$ cat src/rtl/exec_unit_if.sv
// Bundle between exec_unit and the instruction source / 4x8 register file.
// Carries the instruction handshake, the register-file read and write ports, and the flags.
interface exec_unit_if;
  // Handshake: an instruction transfers on a rising edge where instrValid && instrReady.
  // instrReady is high only while the unit is idle, and instr is ignored at other times.
  logic       instrValid;
  logic [7:0] instr;
  logic       instrReady;
  logic [1:0] sr1;
  logic [1:0] sr2;
  logic [7:0] rdData1;
  logic [7:0] rdData2;
  logic       write;
  logic [1:0] dr;
  logic [7:0] wrData;
  logic       flagZ;
  logic       flagC;
  logic       done;

  modport master (
    output instrValid, instr, rdData1, rdData2,
    input  instrReady, sr1, sr2, write, dr, wrData, flagZ, flagC, done
  );

  modport slave (
    input  instrValid, instr, rdData1, rdData2,
    output instrReady, sr1, sr2, write, dr, wrData, flagZ, flagC, done
  );
endinterface

$ cat src/rtl/exec_unit.sv
// Multi-cycle execute/write-back stage: read operands, run the ALU, write back one result.
// Define EXEC_MUL_EN to add an 8-cycle shift-add multiplier for opcode 9 (otherwise opcode 9 is a NOP).
module exec_unit (
  input  logic          clk,
  input  logic          reset,
  exec_unit_if.slave    bus,
  output logic [2:0]    state_dbg
);

  typedef enum logic [2:0] {
    S_IDLE = 3'd0,
    S_READ = 3'd1,
    S_EXEC = 3'd2,
`ifdef EXEC_MUL_EN
    S_MUL  = 3'd3,
`endif
    S_WB   = 3'd4
  } state_t;

  state_t     state;
  logic [3:0] op;
  logic [7:0] a;
  logic [7:0] b;
  logic [7:0] res;
  logic       cout;
  logic       wr_op;
  logic [8:0] alu_sum;
  logic [7:0] alu_r;
  logic       alu_c;

  assign state_dbg = state;
  assign alu_sum   = {1'b0, a} + {1'b0, b};

`ifdef EXEC_MUL_EN
  assign wr_op = (op <= 4'h9);

  // prod holds {partial sum, unconsumed multiplier bits}; one multiplier bit retires per cycle.
  logic [15:0] prod;
  logic [2:0]  mul_cnt;
  logic [8:0]  mul_sum;
  logic [15:0] prod_next;
  assign mul_sum   = {1'b0, prod[15:8]} + (prod[0] ? {1'b0, a} : 9'h000);
  assign prod_next = {mul_sum, prod[7:1]};
`else
  assign wr_op = (op <= 4'h8);
`endif

  always_comb begin
    alu_r = 8'h00;
    alu_c = 1'b0;
    case (op)
      4'h0: begin alu_r = alu_sum[7:0]; alu_c = alu_sum[8]; end
      4'h1: begin alu_r = a - b; alu_c = (a < b); end
      4'h2: alu_r = a & b;
      4'h3: alu_r = a | b;
      4'h4: alu_r = a ^ b;
      4'h5: alu_r = ~a;
      4'h6: begin alu_r = {a[6:0], 1'b0}; alu_c = a[7]; end
      4'h7: begin alu_r = {1'b0, a[7:1]}; alu_c = a[0]; end
      4'h8: alu_r = b;
      default: ;
    endcase
  end

  always_ff @(posedge clk) begin
    if (reset) begin
      state          <= S_IDLE;
      op             <= 4'h0;
      a              <= 8'h00;
      b              <= 8'h00;
      res            <= 8'h00;
      cout           <= 1'b0;
      bus.instrReady <= 1'b1;
      bus.sr1        <= 2'b00;
      bus.sr2        <= 2'b00;
      bus.write      <= 1'b0;
      bus.dr         <= 2'b00;
      bus.wrData     <= 8'h00;
      bus.flagZ      <= 1'b0;
      bus.flagC      <= 1'b0;
      bus.done       <= 1'b0;
`ifdef EXEC_MUL_EN
      prod           <= 16'h0000;
      mul_cnt        <= 3'd0;
`endif
    end else begin
      bus.write <= 1'b0;
      bus.done  <= 1'b0;
      case (state)
        S_IDLE: begin
          if (bus.instrValid) begin
            op             <= bus.instr[7:4];
            bus.sr1        <= bus.instr[3:2];
            bus.sr2        <= bus.instr[1:0];
            bus.instrReady <= 1'b0;
            state          <= S_READ;
          end
        end
        S_READ: begin
          a     <= bus.rdData1;
          b     <= bus.rdData2;
          state <= S_EXEC;
        end
        S_EXEC: begin
          res  <= alu_r;
          cout <= alu_c;
`ifdef EXEC_MUL_EN
          if (op == 4'h9) begin
            prod    <= {8'h00, b};
            mul_cnt <= 3'd0;
            state   <= S_MUL;
          end else
`endif
          begin
            // write/done are registered so they rise exactly in the WB cycle.
            bus.done  <= 1'b1;
            bus.write <= wr_op;
            if (wr_op) begin
              bus.dr     <= bus.sr1;
              bus.wrData <= alu_r;
            end
            state <= S_WB;
          end
        end
`ifdef EXEC_MUL_EN
        S_MUL: begin
          prod    <= prod_next;
          mul_cnt <= mul_cnt + 3'd1;
          if (mul_cnt == 3'd7) begin
            res        <= prod_next[7:0];
            cout       <= |prod_next[15:8];
            bus.dr     <= bus.sr1;
            bus.wrData <= prod_next[7:0];
            bus.write  <= 1'b1;
            bus.done   <= 1'b1;
            state      <= S_WB;
          end
        end
`endif
        S_WB: begin
          if (wr_op) begin
            bus.flagZ <= (res == 8'h00);
            bus.flagC <= cout;
          end
          bus.instrReady <= 1'b1;
          state          <= S_IDLE;
        end
        default: state <= S_IDLE;
      endcase
    end
  end

endmodule

$ cat src/flat_wrapper.sv
// flat-port wrapper written by rule: the top's interface ports become plain ports
module exec_unit_flat 
  (clk, reset, state_dbg, bus_instrValid, bus_instr, bus_rdData1, bus_rdData2, bus_instrReady, bus_sr1, bus_sr2, bus_write, bus_dr, bus_wrData, bus_flagZ, bus_flagC, bus_done);
  exec_unit_if bus_i ();
  input  logic clk;
  input  logic reset;
  output logic [2:0] state_dbg;
  input wire logic [$bits(bus_i.instrValid)-1:0] bus_instrValid;
  input wire logic [$bits(bus_i.instr)-1:0] bus_instr;
  input wire logic [$bits(bus_i.rdData1)-1:0] bus_rdData1;
  input wire logic [$bits(bus_i.rdData2)-1:0] bus_rdData2;
  output wire logic [$bits(bus_i.instrReady)-1:0] bus_instrReady;
  output wire logic [$bits(bus_i.sr1)-1:0] bus_sr1;
  output wire logic [$bits(bus_i.sr2)-1:0] bus_sr2;
  output wire logic [$bits(bus_i.write)-1:0] bus_write;
  output wire logic [$bits(bus_i.dr)-1:0] bus_dr;
  output wire logic [$bits(bus_i.wrData)-1:0] bus_wrData;
  output wire logic [$bits(bus_i.flagZ)-1:0] bus_flagZ;
  output wire logic [$bits(bus_i.flagC)-1:0] bus_flagC;
  output wire logic [$bits(bus_i.done)-1:0] bus_done;
  assign bus_i.instrValid = bus_instrValid;
  assign bus_i.instr = bus_instr;
  assign bus_i.rdData1 = bus_rdData1;
  assign bus_i.rdData2 = bus_rdData2;
  assign bus_instrReady = bus_i.instrReady;
  assign bus_sr1 = bus_i.sr1;
  assign bus_sr2 = bus_i.sr2;
  assign bus_write = bus_i.write;
  assign bus_dr = bus_i.dr;
  assign bus_wrData = bus_i.wrData;
  assign bus_flagZ = bus_i.flagZ;
  assign bus_flagC = bus_i.flagC;
  assign bus_done = bus_i.done;
  exec_unit u_core (.clk(clk), .reset(reset), .bus(bus_i), .state_dbg(state_dbg));
endmodule
$ cat config.mk
export PLATFORM = ihp-sg13g2
export DESIGN_NAME = exec_unit_flat
export DESIGN_NICKNAME = d
export VERILOG_FILES = /design/src/rtl/exec_unit_if.sv /design/src/rtl/exec_unit.sv /design/src/flat_wrapper.sv
export SDC_FILE = /design/constraint.sdc
export NUM_CORES = 1
export LEC_CHECK = 0
export ABC_AREA = 0
export BUFFER_PORTS_ARGS = -buffer_cell sg13g2_buf_2
export CELL_PAD_IN_SITES_DETAIL_PLACEMENT = 2
export CELL_PAD_IN_SITES_GLOBAL_PLACEMENT = 2
export CORE_ASPECT_RATIO = 1.75
export CORE_MARGIN = 20
export CORE_UTILIZATION = 30
export DETAILED_ROUTE_END_ITERATION = 12
export MAX_ROUTING_LAYER = Metal4
export PLACE_DENSITY = 0.74
export SETUP_SLACK_MARGIN = 0.5
export SYNTH_ARGS = -nofsm -noshare
export SYNTH_HDL_FRONTEND = slang
export SYNTH_SLANG_ARGS = --single-unit
$ cat constraint.sdc
create_clock -name clk -period 1.9 [get_ports clk]
set_clock_uncertainty 0.15 [all_clocks]
set_input_delay 0.38 -clock clk [delete_from_list [all_inputs] [get_ports clk]]
set_output_delay 0.38 -clock clk [all_outputs]
set_load 0.05 [all_outputs]
==> metrics, run 1 <==
outcome=finished, final reports clean; DRC violation count after routing=0; number of nets in the final layout=700; total CTS buffers=9; # Max-Cap Violations=0; leading post-synthesis cells by instance count=nand2_1 (85), a21oi_1 (59), dfrbpq_1 (51); fill cell count=1635; initial antenna violation count=0; count of non-filler cells in the finished layout=676; number of max-fanout violations in the final report=0; switching part of the total=23.6%; routed via count=4268; n_diodes=0; dominant cell type by area after synthesis=dfrbpq_1; YS warnings=1; Combinational Power Share=18.2%; top post-synthesis cells by area=dfrbpq_1 (37%), nand2_1 (9.0%), a21oi_1 (7.8%), o21ai_1 (6.6%), nor2_1 (3.6%); # H-tree levels=3; share of layout cells above drive strength 1=22.8%; share of the yosys chip area belonging to registers=36.6%; placed instance count=604; post-CTS clock slew at the launch and capture registers of the worst setup and hold paths=0.03 ns; Top Ports=49; post-route fraction of the period consumed by the critical path=82.9%; accumulated negative setup slack=0 ns; final critical delay including setup and external delays=1.58 ns; die width=154 um; Final Hold Violating Endpoints=0; core footprint=22400 um^2; placed wire-length estimate=15600 um; gpl congestion=0.614; clock sink total=51; Synth Register Bits=51; First-pass DRT Iterations=4; Multi-input gate area=3730 um^2; number of pins with negative max-slew slack in the final report=0; critical path endpoint category=flip-flop; synthesized netlist cell count=495; NetSw=635 uW; data required time at the worst endpoint=1.81 ns; maximum number of buffers from clock root to sink=2; top layer used by detailed routing=Metal4; well tap count=0; Area Growth Syn to Fin=23.5%; leakage power=0.883 uW; drt wl/cell=31.1 um; clock tree from TritonCTS=built; Skew-Pair Late Insertion Delay=0.19 ns; Max transition margin=86.2%; global-route wire length before repair=31400 um; leftover overflow at the end of global routing=0; WL Metal4=1730 um; Post-Synthesis Mean Instance Area=13.8 um^2; Metal2 Wirelength=12100 um; Metal3 routed wirelength=7170 um; type of the most critical hold path=flip-flop to flip-flop; Total Die Area=36900 um^2; starting utilization of the core area=30.5%; combined flip-flop and latch cell area=2530 um^2; Die Height=240 um; total routing resource utilization after global routing=10.6%; Std-Cell Rows=52; overall routed net length=21000 um; Primary FF master, synth=dfrbpq_1; Routed Antenna Nets=0; cell chosen for the clock root=buf_8; most used standard cell by instance count after synthesis=nand2_1; worst vdd rail ir drop=0.00606 V; type of the worst setup path=flip-flop to flip-flop; maximum operating frequency=635 MHz; design internal power=2060 uW; sort of element at the start of the critical path=flip-flop; part of the power in registers=57.3%; CP Data Arrival Time=1.49 ns; transition at the pin with the smallest max-transition slack=0.346 ns; vias per inst=6.31; share of the synthesized area in the top cell type=36.6%; Final Cell Area=8420 um^2; IO Port Bufs=48; RSZ-0062 raised after global routing=true; crit path max fanout=8; clock share of power=24.5%; Detailed Route Iter0 Violations=302; maximum number of pins on one net before global-route repair=9; via count of the first global-routing pass=4320; Mapped Area=6820 um^2; instance area after placement=7410 um^2; Pwr per Cell Area=319 nW/um^2; final-report setup violation count=0; number of distinct library cells after synthesis=40
## flip-flops by register name, summed over array words and instances, names as in the netlist, 2 cells and up
name	count
u_core.a	8
u_core.state_dbg	3
u_core.b	8
u_core.bus.sr2	2
u_core.res	8
u_core.op	4
u_core.bus.dr	2
u_core.bus.wrData	8
u_core.bus.sr1	2
## through the flow
stage	setup slack [ns]	utilization, %	hold WS, ns	total power, uW
5_1_grt	0.251	37.7	0.163	2810
2_1_floorplan	0.500	-	0.116	1840
3_5_place_dp	0.224	33.1	0.136	1960
3_3_place_gp	0.276	33.1	0.132	1950
6_report	0.324	37.7	0.140	2690
4_1_cts	0.395	36.7	0.146	2670
## critical path, stage by stage, from the launching register on
cell and delay (ns):
dfrbpq_2 0.23, nor2_2 0.15, o21ai_1 0.14, a221oi_1 0.24, buf_1 0.13, a21o_1 0.09, o21ai_1 0.09, a221oi_1 0.18
nor2_1 0.06
## layout by cell type (no fill, tap or decap), types with 7 or more instances in the layout
master,instances
o21ai_1,50
inv_1,22
nor3_1,9
buf_2,71
dfrbpq_1,35
or2_1,8
nand2b_1,11
a21oi_1,56
a221oi_1,9
nor2b_2,7
dfrbpq_2,16
nand3b_1,9
nor2_1,28
buf_4,8
buf_8,15
nand3_1,18
tiehi,51
a22oi_1,15
nor2_2,8
buf_1,74
nand2_1,82
## kinds of logic after synthesis
family | Yosys count | synth area share, %
simple gates | 226 | 28.9
compound gates | 140 | 20.1
buf+inv | 62 | 10.6
flops | 51 | 36.6
xor+xnor | 11 | 2.34
mux | 4 | 1.36
other cells | 1 | 0.106
## layer usage
layer / vias to the layer above / track usage (%)
Metal2: 2032 / 21.8
Metal3: 176 / 9.21
Metal4: 0 / 1.22
Metal5: - / -
Metal1: 2060 / -
## final cells by class
cell class	count	area share, %
multi-input cells	381	44.3
flip-flops and latches	51	30.0
repair buffers	159	17.1
tie cells	51	4.39
clock buffers	9	2.52
inverters	20	1.36
clock inverters	5	0.323
## power groups by stage
stage / clock [uW] / combinational [uW] / sequential, uW
after floorplan: 0 / 281 / 1560
after global placement: 0 / 394 / 1550
after detailed placement: 0 / 405 / 1550
after CTS: 679 / 452 / 1540
after global routing: 724 / 536 / 1550
final: 659 / 491 / 1540
## repair_timing
action	4_1_cts	5_1_grt
pin swaps	25	26
hold buffers	0	0
resized for setup	59	25
setup buffers	42	16
setup endpoints to repair	34	34
## final timing paths
kind | depth (start not counted) | to | from | slack (ns)
worst max-delay path | 8 | u_core.bus.wrData[6]$_SDFFE_PP0P_ | u_core.b[3]$_SDFFE_PP0P_ | 0.32
worst min-delay path | 2 | u_core.bus.wrData[5]$_SDFFE_PP0P_ | u_core.bus.wrData[5]$_SDFFE_PP0P_ | 0.14
worst max register to register | 8 | u_core.bus.wrData[6]$_SDFFE_PP0P_ | u_core.b[3]$_SDFFE_PP0P_ | 0.32
worst min register to register | 2 | u_core.bus.wrData[5]$_SDFFE_PP0P_ | u_core.bus.wrData[5]$_SDFFE_PP0P_ | 0.14
No activity file was read; power rests on OpenSTA's default activity.
==> run 2, diff against run 1 <==
==> constraint.sdc (replaced) <==
create_clock -name clk -period 1.5 [get_ports clk]
set_clock_uncertainty 0.15 [all_clocks]
set_input_delay 0.3 -clock clk [delete_from_list [all_inputs] [get_ports clk]]
set_output_delay 0.3 -clock clk [all_outputs]
set_load 0.05 [all_outputs]
==> run 2 against run 1 <==
Net effect:
- the run now ends with negative setup slack unresolved
- sequential power grew 27%
- total power grew 38%
- register-to-register slack lost 0.47 ns
- setup slack lost 0.47 ns
- critical path type unchanged
- critical endpoint unchanged
- largest cell class unchanged
==> metrics, run 2 (synthesis results as in run 1) <==
outcome=complete, but fails checks (was finished, final reports clean); violations in the final reports=negative setup slack; n_diodes=0 (unchanged); well tap count=0 (unchanged); combined flip-flop and latch cell area=2550 um^2 (was 2530 um^2); global-route wire length before repair=34900 um (was 31400 um); maximum number of pins on one net before global-route repair=9 (unchanged); drt wl/cell=33.7 um (was 31.1 um); sort of element at the start of the critical path=flip-flop (unchanged); design internal power=2780 uW (was 2060 uW); routed via count=4743 (was 4268); Max transition margin=85.3% (was 86.2%); Skew-Pair Late Insertion Delay=0.19 ns (about the same); RSZ-0062 raised after global routing=true (unchanged); minimum hold slack=0.137 ns (was 0.140 ns); final-report setup violation count=13 (was 0); IO Port Bufs=48 (unchanged); # H-tree levels=3 (unchanged); final critical delay including setup and external delays=1.65 ns (was 1.58 ns); placed wire-length estimate=17000 um (was 15600 um); part of the power in registers=52.7% (was 57.3%); most common cell after layout, fill and taps aside=buf_1 (was nand2_1); Hold Buf Count CTS=0 (unchanged); vias per inst=6.31 (about the same); switching part of the total=25.1% (was 23.6%); final core utilization=45.9% (was 37.7%); fill cell count=1507 (was 1635); total routing resource utilization after global routing=11.8% (was 10.6%); initial antenna violation count=0 (unchanged); Total Die Area=36900 um^2 (unchanged); overall routed net length=25400 um (was 21000 um); DRC violation count after routing=0 (unchanged); data required time at the worst endpoint=1.41 ns (was 1.81 ns); clock tree from TritonCTS=built (unchanged); # Max-Cap Violations=0 (unchanged); type of the worst setup path=flip-flop to flip-flop (unchanged); Detailed Route Iter0 Violations=373 (was 302); number of nets in the final layout=775 (was 700); transition at the pin with the smallest max-transition slack=0.368 ns (was 0.346 ns); number of pins with negative max-slew slack in the final report=0 (unchanged); leakage power=0.818 uW (was 0.883 uW); maximum operating frequency=606 MHz (was 635 MHz); worst vdd rail ir drop=0.0112 V (was 0.00606 V); Routed Antenna Nets=0 (unchanged); total CTS buffers=9 (unchanged); core footprint=22400 um^2 (unchanged); fin worst setup slack=-0.150 ns (was 0.324 ns); Die Height=240 um (unchanged); crit path max fanout=5 (was 8); Area Growth Syn to Fin=50.5% (was 23.5%); gpl congestion=0.606 (was 0.614); clock share of power=23.5% (was 24.5%); Std-Cell Rows=52 (unchanged); Multi-input gate area=4070 um^2 (was 3730 um^2); critical path endpoint category=flip-flop (unchanged); share of layout cells above drive strength 1=37.9% (was 22.8%); NetSw=935 uW (was 635 uW); highest-count cells in the layout ignoring fill and taps=buf_1 (114), buf_8 (58), buf_2 (55) (was nand2_1 (82), buf_1 (74), buf_2 (71)); post-CTS clock slew at the launch and capture registers of the worst setup and hold paths=0.04 ns (was 0.03 ns); cell chosen for the clock root=buf_8 (unchanged); worst slack at placement=-0.0817 ns (was 0.224 ns); number of max-fanout violations in the final report=0 (unchanged); maximum number of buffers from clock root to sink=2 (unchanged); die width=154 um (unchanged); clock sink total=51 (unchanged); Final Hold Violating Endpoints=0 (unchanged); leftover overflow at the end of global routing=0 (unchanged); type of the most critical hold path=input port to flip-flop (was flip-flop to flip-flop); via count of the first global-routing pass=4569 (was 4320); Pwr per Cell Area=362 nW/um^2 (was 319 nW/um^2); CP Data Arrival Time=1.56 ns (was 1.49 ns); post-route fraction of the period consumed by the critical path=110% (was 82.9%); Combinational Power Share=23.9% (was 18.2%); Top Ports=49 (unchanged); First-pass DRT Iterations=4 (unchanged); starting utilization of the core area=30.5% (unchanged)
run 2: changes by cell type in the layout (fill, tap and decap cells not counted), moves of 5 or more:
| cell | previous run | this run |
|---|---|---|
| nand2_1 | 82 | 34 |
| nand2_2 | 4 | 52 |
| dfrbpq_2 | 16 | 27 |
| buf_1 | 74 | 114 |
| inv_1 | 22 | 17 |
| a21oi_1 | 56 | 24 |
| a21oi_2 | 4 | 36 |
| buf_2 | 71 | 55 |
| buf_8 | 15 | 58 |
| buf_16 | 0 | 6 |
| dfrbpq_1 | 35 | 24 |
run 2: final timing paths:
check	startpoint	end	slack [ns]	depth (start not counted)
max	u_core.a[3]$_SDFFE_PP0P_	u_core.bus.wrData[6]$_SDFFE_PP0P_	-0.15	8
max reg2reg	u_core.a[3]$_SDFFE_PP0P_	u_core.bus.wrData[6]$_SDFFE_PP0P_	-0.15	8
min reg2reg	u_core.bus.wrData[1]$_SDFFE_PP0P_	u_core.bus.wrData[1]$_SDFFE_PP0P_	0.15	2
min	bus_rdData1[5]	u_core.a[5]$_SDFFE_PP0P_	0.14	3
run 2: worst max-delay path: stages, from the launching register on:
cell	delay, ns
dfrbpq_2	0.24
buf_8	0.10
nand2b_1	0.09
a221oi_1	0.23
a21o_1	0.19
or4_1	0.15
nand4_1	0.16
a221oi_1	0.15
nor2_1	0.07
run 2: through the flow:
step | power, uW | TNS, ns | cells | instance area [um^2]
6_report | 3720 | -0.884 | 752 | 10300
3_3_place_gp | 2540 | -0.0981 | 648 | 8010
4_1_cts | 3580 | -0.00332 | 727 | 9630
5_1_grt | 3860 | -2.15 | 752 | 10300
3_5_place_dp | 2560 | -0.535 | 648 | 8010
2_1_floorplan | 2380 | 0 | 545 | 7490
run 2: cell type report:
type / instances / share of cell area (%)
tie: 51 / 3.60
timing repair buffer: 234 / 28.3
clock buffer: 10 / 2.14
multi-input combinational: 381 / 39.6
sequential: 51 / 24.8
inverter: 20 / 1.27
clock inverter: 5 / 0.265
run 2: what timing repair did:
| item | in CTS | in global routing |
|---|---|---|
| endpoints found under the setup margin | 57 | 71 |
| pin swaps | 64 | 54 |
| setup buffers | 64 | 25 |
| gates resized for setup | 165 | 81 |
| gates cloned | 0 | 0 |
run 2: power by group through the flow:
stage	combinational, uW	sequential (uW)	clock (uW)
after floorplan	395	1980	0
after global placement	576	1960	0
after detailed placement	598	1970	0
after CTS	770	1950	865
after global routing	943	1960	952
final	889	1960	872
run 2: routing by layer:
layer / up-vias / track usage, % / routed length (um)
Metal1: 2214 / - / -
Metal2: 2339 / 25.9 / 15700
Metal3: 190 / 9.19 / 7790
Metal4: 0 / 1.01 / 1860
Metal5: - / - / 0
